**src/rtl/ndata_serializer.sv**
```systemverilog
// ---------------------------------------------------------------------------
// ndata_serializer
//
// Turns a wide stream (NUM_ELEMENTS lanes per beat, per-lane keep, beat-level
// last) into a narrow stream with one element per beat. One wide beat is held
// at a time. Its kept lanes are emitted in ascending lane order, one per
// cycle, and gaps in keep are skipped with no idle cycles. A beat with no kept
// lanes still produces one output beat (keep=0) so packet framing survives.
//
// Ports
//   clk        clock
//   rst        asynchronous reset, active-high
//   in_data    NUM_ELEMENTS x $bits(data_t) wide input lanes
//   in_keep    per-lane keep of the wide beat
//   in_last    end-of-packet marker of the wide beat
//   in_valid   wide beat present
//   in_ready   wide beat can be taken (combinational from out_ready)
//   out_data   current element
//   out_keep   1 when out_data carries a real element
//   out_last   end of packet (set only on the beat's final element)
//   out_valid  output element present
//   out_ready  consumer takes the output element
// ---------------------------------------------------------------------------
module ndata_serializer #(
   parameter type data_t       = logic [31:0],
   parameter int  NUM_ELEMENTS = 8
) (
   input  logic                                        clk,
   input  logic                                        rst,
   input  logic [NUM_ELEMENTS-1:0][$bits(data_t)-1:0]  in_data,
   input  logic [NUM_ELEMENTS-1:0]                     in_keep,
   input  logic                                        in_last,
   input  logic                                        in_valid,
   output logic                                        in_ready,
   output logic [$bits(data_t)-1:0]                    out_data,
   output logic                                        out_keep,
   output logic                                        out_last,
   output logic                                        out_valid,
   input  logic                                        out_ready
);

   localparam int DW = $bits(data_t);

   // Held wide beat and the mask of lanes still to be emitted.
   logic [NUM_ELEMENTS-1:0][DW-1:0] hold_data_reg;
   logic [NUM_ELEMENTS-1:0]         rem_reg;
   logic                            hold_last_reg;
   logic                            hold_valid_reg;

   logic [NUM_ELEMENTS-1:0]         sel_onehot;
   logic [NUM_ELEMENTS-1:0]         rem_after_pop;
   logic [NUM_ELEMENTS-1:0][DW-1:0] lane_masked;
   logic [DW-1:0]                   sel_data;
   logic                            final_elem;
   logic                            accept;
   logic                            pop;

   // Two's-complement trick isolates the lowest set bit of rem: that is the
   // lane currently presented. Removing it leaves the lanes still to come,
   // so "nothing left after this one" is exactly popcount(rem) <= 1.
   assign sel_onehot    = rem_reg & (-rem_reg);
   assign rem_after_pop = rem_reg & ~sel_onehot;
   assign final_elem    = (rem_after_pop == '0);

   // One-hot AND-OR lane mux; yields zero when no lane is left.
   genvar gi;
   generate
      for (gi = 0; gi < NUM_ELEMENTS; gi++) begin : g_lane_mask
         assign lane_masked[gi] = sel_onehot[gi] ? hold_data_reg[gi] : '0;
      end
   endgenerate

   always_comb begin
      sel_data = '0;
      for (int i = 0; i < NUM_ELEMENTS; i++) begin
         sel_data = sel_data | lane_masked[i];
      end
   end

   assign out_valid = hold_valid_reg;
   assign out_data  = sel_data;
   assign out_keep  = (rem_reg != '0);
   assign out_last  = hold_last_reg && final_elem;

   // A new beat may enter while the held beat's final element is leaving,
   // which gives back-to-back beats without a bubble.
   assign in_ready = !rst && (!hold_valid_reg || (out_ready && final_elem));
   assign accept   = in_valid && in_ready;
   assign pop      = hold_valid_reg && out_ready;

   always_ff @(posedge clk or posedge rst) begin
      if (rst) begin
         hold_valid_reg <= 1'b0;
         rem_reg        <= '0;
         hold_last_reg  <= 1'b0;
      end else if (accept) begin
         hold_valid_reg <= 1'b1;
         rem_reg        <= in_keep;
         hold_last_reg  <= in_last;
      end else if (pop) begin
         if (final_elem) begin
            hold_valid_reg <= 1'b0;
         end
         rem_reg <= rem_after_pop;
      end
   end

   // Lane data needs no reset: it is only observed while hold_valid_reg is set.
   always_ff @(posedge clk) begin
      if (accept) begin
         hold_data_reg <= in_data;
      end
   end

endmodule

```
**config.mk**
```make
export PLATFORM = asap7
export DESIGN_NAME = ndata_serializer
export DESIGN_NICKNAME = d
export VERILOG_FILES = /design/src/rtl/ndata_serializer.sv
export SDC_FILE = /design/constraint.sdc
export NUM_CORES = 1
export LEC_CHECK = 0
export BUFFER_PORTS_ARGS = -buffer_cell BUFx2_ASAP7_75t_R
export CAP_MARGIN = 20
export CORE_ASPECT_RATIO = 1.2
export CORE_MARGIN = 3
export CORE_UTILIZATION = 30
export CORNER = TC
export CTS_BUF_LIST = BUFx16f_ASAP7_75t_R
export CTS_CLUSTER_SIZE = 40
export DETAILED_ROUTE_END_ITERATION = 10
export GPL_TIMING_DRIVEN = 0
export SLEW_MARGIN = 40
export SYNTH_ARGS = -nofsm -noshare
export SYNTH_HDL_FRONTEND = slang
export SYNTH_SLANG_ARGS = --single-unit
```
**constraint.sdc**
```tcl
# times in ps, capacitances in fF
create_clock -name clk -period 340 [get_ports clk]
set_input_delay 34 -clock clk [delete_from_list [all_inputs] [get_ports clk]]
set_output_delay 34 -clock clk [all_outputs]
set_load 2 [all_outputs]
```
==> results of run 1 <==
## cell usage after synthesis, drive strengths merged (2+ instances only)
library cell  number  share of area [%]
OR3                4               0.19
AND3              10               0.49
DFFHQN           256                 42
AOI21             34                2.2
AOI221             2               0.23
AND2               8               0.39
BUF              154                7.2
NAND3              2               0.18
NAND2              9               0.44
DFFASRHQN         10                2.1
NOR2             293                 14
OR4               32                1.8
OAI22             64                5.2
AOI211             3               0.29
AO22               2               0.15
AO32             262                 17
OA211             33                2.1
INV               11               0.27
OR2               64                3.1
AND4               5               0.28
## repair_timing
item,CTS,global route
gates cloned,26,6
gates resized for setup,260,75
pin swaps,9,23
hold buffers,372,29
setup buffers,29,25
endpoints found under the hold margin,273,29
endpoints found under the setup margin,283,284
## per-stage QoR
step / std cells / util (%) / setup TNS [ps] / cell area, um2 / worst slack [ps]
final: 2270 / 44.52 / -4596 / 262.7 / -56.64
after global routing: 2270 / 44.52 / -6400 / 262.7 / -66.08
after CTS: 2229 / 43.59 / -5488 / 257.2 / -65.20
after detailed placement: 1773 / 35.22 / -8829 / 207.8 / -71.20
after global placement: 1773 / 35.22 / -8319 / 207.8 / -70.47
after floorplan: 1273 / - / 0 / 179.9 / 8.797
## per-layer routing
layer / GRT usage (%) / vias up / wire length (um)
M7: 0 / - / 0
M2: 18.34 / 9327 / 2437
M6: 0 / 0 / 0
M1: - / 6353 / -
M3: 18.03 / 1164 / 3455
M5: 4.138 / 2 / 537
M4: 3.931 / 300 / 942
## critical path, delay by kind of cell, from the launching register on
kind | cells | cell delay, ps
simple gates | 3 | 108
compound gates | 1 | 17
buf+inv | 3 | 78
flops | 1 | 70
## final cells by class
type | instances | area, um2
clock buffers | 18 | 5.774
well taps | 196 | 5.715
fillers | 2852 | 327.4
repair buffers | 779 | 64.55
flip-flops and latches | 266 | 78.44
clock inverters | 11 | 0.7582
tie cells | 10 | 0.4374
inverters | 11 | 0.6124
plain buffers | 147 | 18.30
multi-input cells | 832 | 88.12
## power by group through the flow
stage                     combinational, mW  sequential (mW)  clock, mW
after floorplan                        2.05             2.11          0
after global placement                 2.66             2.15          0
after detailed placement               2.67             2.15          0
after CTS                              3.14             2.12      0.734
after global routing                   3.34             2.14      0.761
final                                  3.20             2.12      0.730
## worst paths after layout
| kind | endpoint | cells past startpoint | slack, ps |
|---|---|---|---|
| setup / recovery | out_data[21] | 7 | -57 |
| hold / removal | rem_reg[5] | 3 | 1 |
| setup reg to reg | hold_data_reg[164] | 10 | -22 |
| hold reg to reg | hold_data_reg[75] | 2 | 71 |
| max in group asynchronous | rem_reg[7] | 3 | 307 |
| min in group clk | hold_data_reg[108] | 3 | 2 |
## kinds of logic after synthesis
family                   count (synthesis)  synth area share [%]
AND/OR/NAND/NOR                        429                 21.32
other                                    1               0.02436
AO/OA/AOI/OAI                          402                 27.45
flip-flops                             266                 43.69
adder cells (fa/ha/maj)                  1               0.07308
buffers and inverters                  165                 7.454
==> metrics.md, run 1 <==
| Metric | Value |
|---|---|
| Status | `finished, violations left` |
| Failing checks | `setup timing` |
| Netlist Area Pre-Place | `179.6 um2` |
| Dpl hpwl | `5534 um` |
| Nets | `2333` |
| Slew HR | `74.15%` |
| WL final | `7373 um` |
| VDD IR-drop max | `6.256 mV` |
| Worst Slack Setup Final | `-56.64 ps` |
| Net Sw Frac | `37.20%` |
| Port buffer count | `304` |
| CP Capture Type | `output pin` |
| Post-route ant nets | `0` |
| Yosys reg bits | `266` |
| Post-Synthesis Mean Instance Area | `0.1421 um2` |
| Setup Viol. Count Final | `234` |
| Vias | `17150` |
| DIE HEIGHT | `32.80 um` |
| Hold crit path type | `in -> async` |
| Internal | `3.799 mW` |
| Total power draw | `6.050 mW` |
| Lkg Pwr | `249.6 nW` |
| Core footprint | `590.1 um2` |
| Die Wd | `28.33 um` |
| Pins over their slew limit | `0` |
| First-pass GRT wire length | `10150 um` |
| PwrDens | `23030 nW/um2` |
| Top cell by count, worst path | `BUFx6f` |
| Synth cell types | `29` |
| Maxcap violations | `0` |
| N_diodes | `0` |
| Io pins | `305` |
| Vias in the first global route | `15670` |
| Via density | `7.553` |
| Max reg flops | `256` |
| Worst R2R Start | `rem_reg[0]` |
| FFs w/ async S/R, synth | `3.759%` |
| Reg clk slew, reported paths | `18 ps` |
| NetSw | `2.251 mW` |
| Area grow syn2layout | `46.31%` |
| Fmax | `2521 MHz` |
| Yosys Warn Count | `1` |
| Share of cells above drive strength 1 | `51.45%` |
| Slowest cell on crit path | `DFFASRHQNx1` |
| Skew final | `10.20 ps` |
| Post-route DRC | `0` |
| Critical path type | `reg -> out` |
| CP max stage delay | `70 ps` |
| Unrepaired setup endpoints after global routing | `true` |
| Startpoint Class | `flop` |
| CTS tree | `done` |
| Final Hold Vio Count | `0` |
| Hold_ws | `1.276 ps` |
| GPL Wtd Cong | `0.5983` |
| Combinational cell fraction of total power | `52.9%` |
| Synth Flop Type | `DFFHQNx1` |
| Gr ovfl total | `0` |
| Syn Inst Count | `1264` |
| Die footprint | `929.2 um2` |
| Per-cell routed wire length | `3.248 um` |
| TritonCTS Sinks | `266` |
| Worst-path fanout max | `7` |
| Clock power frac | `12.1%` |
| CP required | `306 ps` |
| Initial core utilization | `30.43%` |
| Tcrit/Tclk final | `116.7%` |
| Critical path origin | `rem_reg[0]` |
| H-tree level count | `1` |
| Minimum clock period | `396.6 ps` |
| CP Data Arrival Time | `363 ps` |
| CTS Root Cell | `BUFx16f` |
| Least-Margin Pin Slew | `82.73 ps` |
| Starting DRT DRC Count | `443` |
| CTS buffer count | `17` |
| Clock latency on the worst-skew pair | `74 ps` |
| Most frequent cells in the layout | `BUFx2 (756), NOR2x1 (293), AO32x1 (262)` |
| Worst-path cell chain | `AND5x1 > BUFx6f > NAND2x2 > BUFx6f > OAI22x1 > OR4x1 > BUFx3` |
| Sequential share of power | `35.0%` |
| Maximum buffer depth of the clock tree | `3` |
| # rows | `98` |
| Gr usage total | `9.085%` |
| Commonest non-fill, non-tap cell in the layout | `BUFx2` |
| First drt pass iteration count | `4` |
| Largest net degree at the start of global routing | `24` |
| Sequential area share after synthesis | `43.69%` |
(Power assumes the default switching activity.)
==> run 2, diff against run 1 <==
Clock period 340 ps to 500 ps, I/O delays scaled along.
==> metrics.md, run 2 (synthesis gave the netlist of run 1 again) <==
| Metric | Value |
|---|---|
| Status | `complete, no violations` |
| M2 global-route usage | `17.47%` |
| DIE HEIGHT | `32.80 um` |
| PwrDens | `16380 nW/um2` |
| Buf+Inv Stages, Crit Path | `4` |
| Post-route DRC | `0` |
| Cell family with most CP delay | `buffers and inverters` |
| Via density | `7.813` |
| Post-Route Setup TNS | `0 ps` |
| Vias | `15920` |
| Combinational cell fraction of total power | `49.0%` |
| Sequential share of power | `38.0%` |
| Clock latency on the worst-skew pair | `73 ps` |
| NetSw | `1.451 mW` |
| CTS buffer count | `17` |
| Worst Reg2Reg Path Length in Cells | `9` |
| Pins over their slew limit | `0` |
| Worst-path cell chain | `BUFx4f > AND5x1 > BUFx6f > NAND3x1 > BUFx2 > OAI22x1 > OR4x1 > BUFx2` |
| Net Sw Frac | `38.26%` |
| Nets | `2101` |
| Share of cells above drive strength 1 | `45.06%` |
| Global routing usage on M3 | `16.52%` |
| Cells after DPL | `1773` |
| Hold path depth | `2` |
| CP required | `450 ps` |
| Top cell by count, worst path | `BUFx2` |
| Critical path origin | `rem_reg[4]` |
| Wire length on M2 | `2348 um` |
| CP max stage delay | `62 ps` |
| Dpl hpwl | `5534 um` |
| Tcrit/Tclk final | `97.20%` |
| Vias in the first global route | `14650` |
| Reg2Reg Setup Slack | `127 ps` |
| Final Hold Vio Count | `0` |
| Gr usage total | `8.528%` |
| Fmax | `2058 MHz` |
| Final Instance Count excl. Fillers | `2038` |
| Worst-path fanout max | `10` |
| Max reg flops | `256` |
| M4 Routed Length | `875 um` |
| Setup Viol. Count Final | `0` |
| Clock power frac | `13.1%` |
| Reg clk slew, reported paths | `17 ps` |
| CTS Root Cell | `BUFx16f` |
| CTS tree | `done` |
| Most used routing layer | `M2` |
| Die footprint | `929.2 um2` |
| Commonest non-fill, non-tap cell in the layout | `BUFx2` |
| Slew HR | `71.49%` |
| Hold path start | `in_data[189]` |
| First drt pass iteration count | `4` |
| Post-route ant nets | `0` |
| Starting DRT DRC Count | `376` |
| Hold_ws | `4.470 ps` |
| Worst R2R Start | `rem_reg[4]` |
| Minimum clock period | `486.0 ps` |
| Hold crit path type | `in -> reg` |
| Area after DPL | `207.8 um2` |
| GPL Wtd Cong | `0.5983` |
| VDD IR-drop max | `3.333 mV` |
| Port buffer count | `304` |
| H-tree level count | `1` |
| Slowest cell on crit path | `BUFx2` |
| Skew final | `9.305 ps` |
| CP Capture Type | `output pin` |
| WL final | `6864 um` |
| Startpoint Class | `flop` |
| Largest net degree at the start of global routing | `24` |
| Maxcap violations | `0` |
| Initial core utilization | `30.43%` |
| Core footprint | `590.1 um2` |
| # rows | `98` |
| Critical path type | `reg -> out` |
| Lkg Pwr | `187.2 nW` |
| GR Util M4 | `3.860%` |
| Finished Cell Area | `231.6 um2` |
| Worst path depth | `8` |
| Die Wd | `28.33 um` |
| TritonCTS Sinks | `266` |
| Maximum buffer depth of the clock tree | `3` |
| Internal | `2.342 mW` |
| Per-cell routed wire length | `3.368 um` |
| Most frequent cells in the layout | `BUFx2 (663), NOR2x1 (293), AO32x1 (262)` |
| Area grow syn2layout | `29.00%` |
| CP Data Arrival Time | `436 ps` |
| Gr ovfl total | `0` |
| Unrepaired setup endpoints after global routing | `false` |
| Io pins | `305` |
| Least-Margin Pin Slew | `91.22 ps` |
| First-pass GRT wire length | `9519 um` |
| M3 routed WL | `3133 um` |
| N_diodes | `0` |
run 2: metal layers:
layer / share of wire [%] / vias to the layer above
M1: - / 5891
M2: 34 / 8627
M3: 46 / 1107
M4: 13 / 292
M5: 7.4 / 6
M6: 0 / 0
M7: 0 / -
run 2: cell type report:
cell class              count  area (um2)
clock inverters            11      0.7582
repair buffers            540       39.40
multi-input cells         832       87.68
inverters                  11      0.4957
tie cells                  10      0.4374
clock buffers              18       5.774
plain buffers             154       12.93
flip-flops and latches    266       78.44
fillers                  2901       358.5
well taps                 196       5.715
run 2: through the flow:
stage               setup WS (ps)  total power [mW]  utilization [%]
CTS                         2.490             3.799            39.17
global route                1.392             3.924            39.25
detailed placement          72.80             3.280            35.22
finish                      14.02             3.793            39.25
global placement            73.53             3.266            35.22
floorplan                   152.8             2.830                -
run 2: power groups by stage:
stage               Clock (mW)  Combinational, mW  Sequential (mW)
floorplan                    0               1.40             1.43
global placement             0               1.81             1.46
detailed placement           0               1.82             1.46
CTS                      0.499               1.86             1.44
global route             0.517               1.95             1.46
finish                   0.496               1.86             1.44
run 2: final timing paths:
kind,to
hold reg to reg,hold_data_reg[75]
setup reg to reg,hold_data_reg[197]
min in group asynchronous,rem_reg[5]
setup / recovery,out_data[21]
hold / removal,hold_data_reg[189]
max in group asynchronous,rem_reg[2]
run 2: repair_timing:
action	CTS	global route
gates cloned	0	0
resized for setup	1	2
setup buffers	0	2
hold buffers	230	4
endpoints found under the hold margin	230	4
pin swaps	0	1
setup endpoints to repair	13	6
==> run 3, diff against run 2 <==
Settings changed: HOLD_SLACK_MARGIN set to 10.0.
Clock period 500 ps to 600 ps, I/O delays scaled along.
==> metrics.md, run 3 (synthesis gave the netlist of run 1 again) <==
| Metric | Value |
|---|---|
| Fmax | `1944 MHz` |
| Fill cells | `2900` |
| CTS buffer count | `17` |
| Dpl hpwl | `5534 um` |
| Gr usage total | `8.528%` |
| Worst Reg2Reg Path Length in Cells | `8` |
| Reg clk slew, reported paths | `17 ps` |
| GR Util M4 | `3.860%` |
| Final Hold Vio Count | `0` |
| Die Wd | `28.33 um` |
| PwrDens | `13630 nW/um2` |
| CTS Root Cell | `BUFx16f` |
| Postcts setup bufs | `0` |
| Die footprint | `929.2 um2` |
| CP Capture Type | `output pin` |
| Largest net degree at the start of global routing | `24` |
| Finished Cell Area | `231.4 um2` |
| M3 routed WL | `3133 um` |
| Global routing usage on M3 | `16.52%` |
| Most frequent cells in the layout | `BUFx2 (665), NOR2x1 (293), AO32x1 (262)` |
| DIE HEIGHT | `32.80 um` |
| Area grow syn2layout | `28.88%` |
| M4 Routed Length | `876 um` |
| Post-Route Setup TNS | `0 ps` |
| Max reg flops | `256` |
| Most used routing layer | `M2` |
| Worst-path fanout max | `10` |
| Post-route DRC | `0` |
| Slew HR | `69.76%` |
| Startpoint Class | `flop` |
| Maxcap violations | `0` |
| Pins over their slew limit | `0` |
| Hold crit path type | `in -> reg` |
| TritonCTS Sinks | `266` |
| Share of cells above drive strength 1 | `44.95%` |
| Tcrit/Tclk final | `85.72%` |
| Via density | `7.834` |
| Total power draw | `3.153 mW` |
| Worst Slack Setup Final | `85.68 ps` |
| Io pins | `305` |
| Hold path depth | `2` |
| Port buffer count | `304` |
| Wire length on M2 | `2341 um` |
| Nets | `2099` |
| Critical path type | `reg -> out` |
| Initial core utilization | `30.43%` |
| Unrepaired setup endpoints after global routing | `false` |
| Status | `complete, no violations` |
| Gr ovfl total | `0` |
| Area after DPL | `207.8 um2` |
| CP Data Arrival Time | `454 ps` |
| CP required | `540 ps` |
| First drt pass iteration count | `4` |
| First-pass GRT wire length | `9519 um` |
| H-tree level count | `1` |
| Pre-CTS setup slack | `162.8 ps` |
| # rows | `98` |
| M2 global-route usage | `17.47%` |
| Commonest non-fill, non-tap cell in the layout | `BUFx2` |
| WL final | `6861 um` |
| Minimum clock period | `514.3 ps` |
| Vias in the first global route | `14650` |
| Per-cell routed wire length | `3.370 um` |
| Starting DRT DRC Count | `368` |
| GPL Wtd Cong | `0.5983` |
| Vias | `15950` |
| Setup Viol. Count Final | `0` |
| Least-Margin Pin Slew | `96.77 ps` |
| N_diodes | `0` |
| Lkg Pwr | `186.8 nW` |
| Core footprint | `590.1 um2` |
| Clock latency on the worst-skew pair | `74 ps` |
| Post-route ant nets | `0` |
| VDD IR-drop max | `2.772 mV` |
| Hold_ws | `13.32 ps` |
| Maximum buffer depth of the clock tree | `3` |
| CTS tree | `done` |
| Skew final | `9.438 ps` |
==> run 3: cell count changes in the layout (fill, tap and decap cells not counted), sizes merged <==
cell,change
BUF,-2
==> run 3: metrics by stage <==
step / instances / util (%)
floorplan: 1273 / -
global placement: 1773 / 35.22
detailed placement: 1773 / 35.22
CTS: 2032 / 39.17
global route: 2036 / 39.22
finish: 2036 / 39.22
==> run 3: area by class of cell <==
class                           count  area, um2  share of cell area (%)
Clock inverter                     11     0.7582                  0.3276
Buffer                            154      12.90                   5.576
Tap cell                          196      5.715                   2.470
Sequential cell                   266      78.44                   33.90
Tie cell                           10     0.4374                  0.1890
Timing Repair Buffer              538      39.22                   16.95
Clock buffer                       18      5.774                   2.495
Inverter                           11     0.4811                  0.2079
Multi-Input combinational cell    832      87.68                   37.89
==> run 3: per-layer routing <==
metal | share of wire (%) | vias to the layer above
M1 | - | 5887
M2 | 34 | 8663
M3 | 46 | 1110
M4 | 13 | 284
M5 | 7.4 | 6
M6 | 0.044 | 0
M7 | 0 | -
==> run 3: path summary, 6_finish.rpt <==
| path | start | to | slack [ps] |
|---|---|---|---|
| setup / recovery | rem_reg[0] | out_data[21] | 86 |
| hold / removal | in_data[187] | hold_data_reg[187] | 13 |
| setup reg to reg | rem_reg[4] | hold_data_reg[197] | 217 |
| hold reg to reg | hold_data_reg[75] | hold_data_reg[75] | 71 |
| max in group asynchronous | rst | rem_reg[6] | 541 |
| min in group asynchronous | rst | rem_reg[5] | 28 |
==> run 3: power breakdown <==
part           internal (mW)  total (mW)  leakage (nW)  switching (mW)
clock                  0.213       0.413          9.98           0.199
sequential             0.991        1.20          60.3           0.210
combinational          0.742        1.54           117           0.798
==> run 3: worst max-delay path, stage by stage, from the launching register on <==
cell         delay, ps
DFFASRHQNx1         66
BUFx2               39
INVx1               50
OR5x1               34
BUFx2               33
BUFx2               55
OAI22x1             21
OR4x1               43
BUFx2               26
==> run 3: timing repair <==
| item | CTS | global route |
|---|---|---|
| endpoints found under the hold margin | 230 | 4 |
| hold buffers | 230 | 4 |
| resized for setup | 0 | 0 |
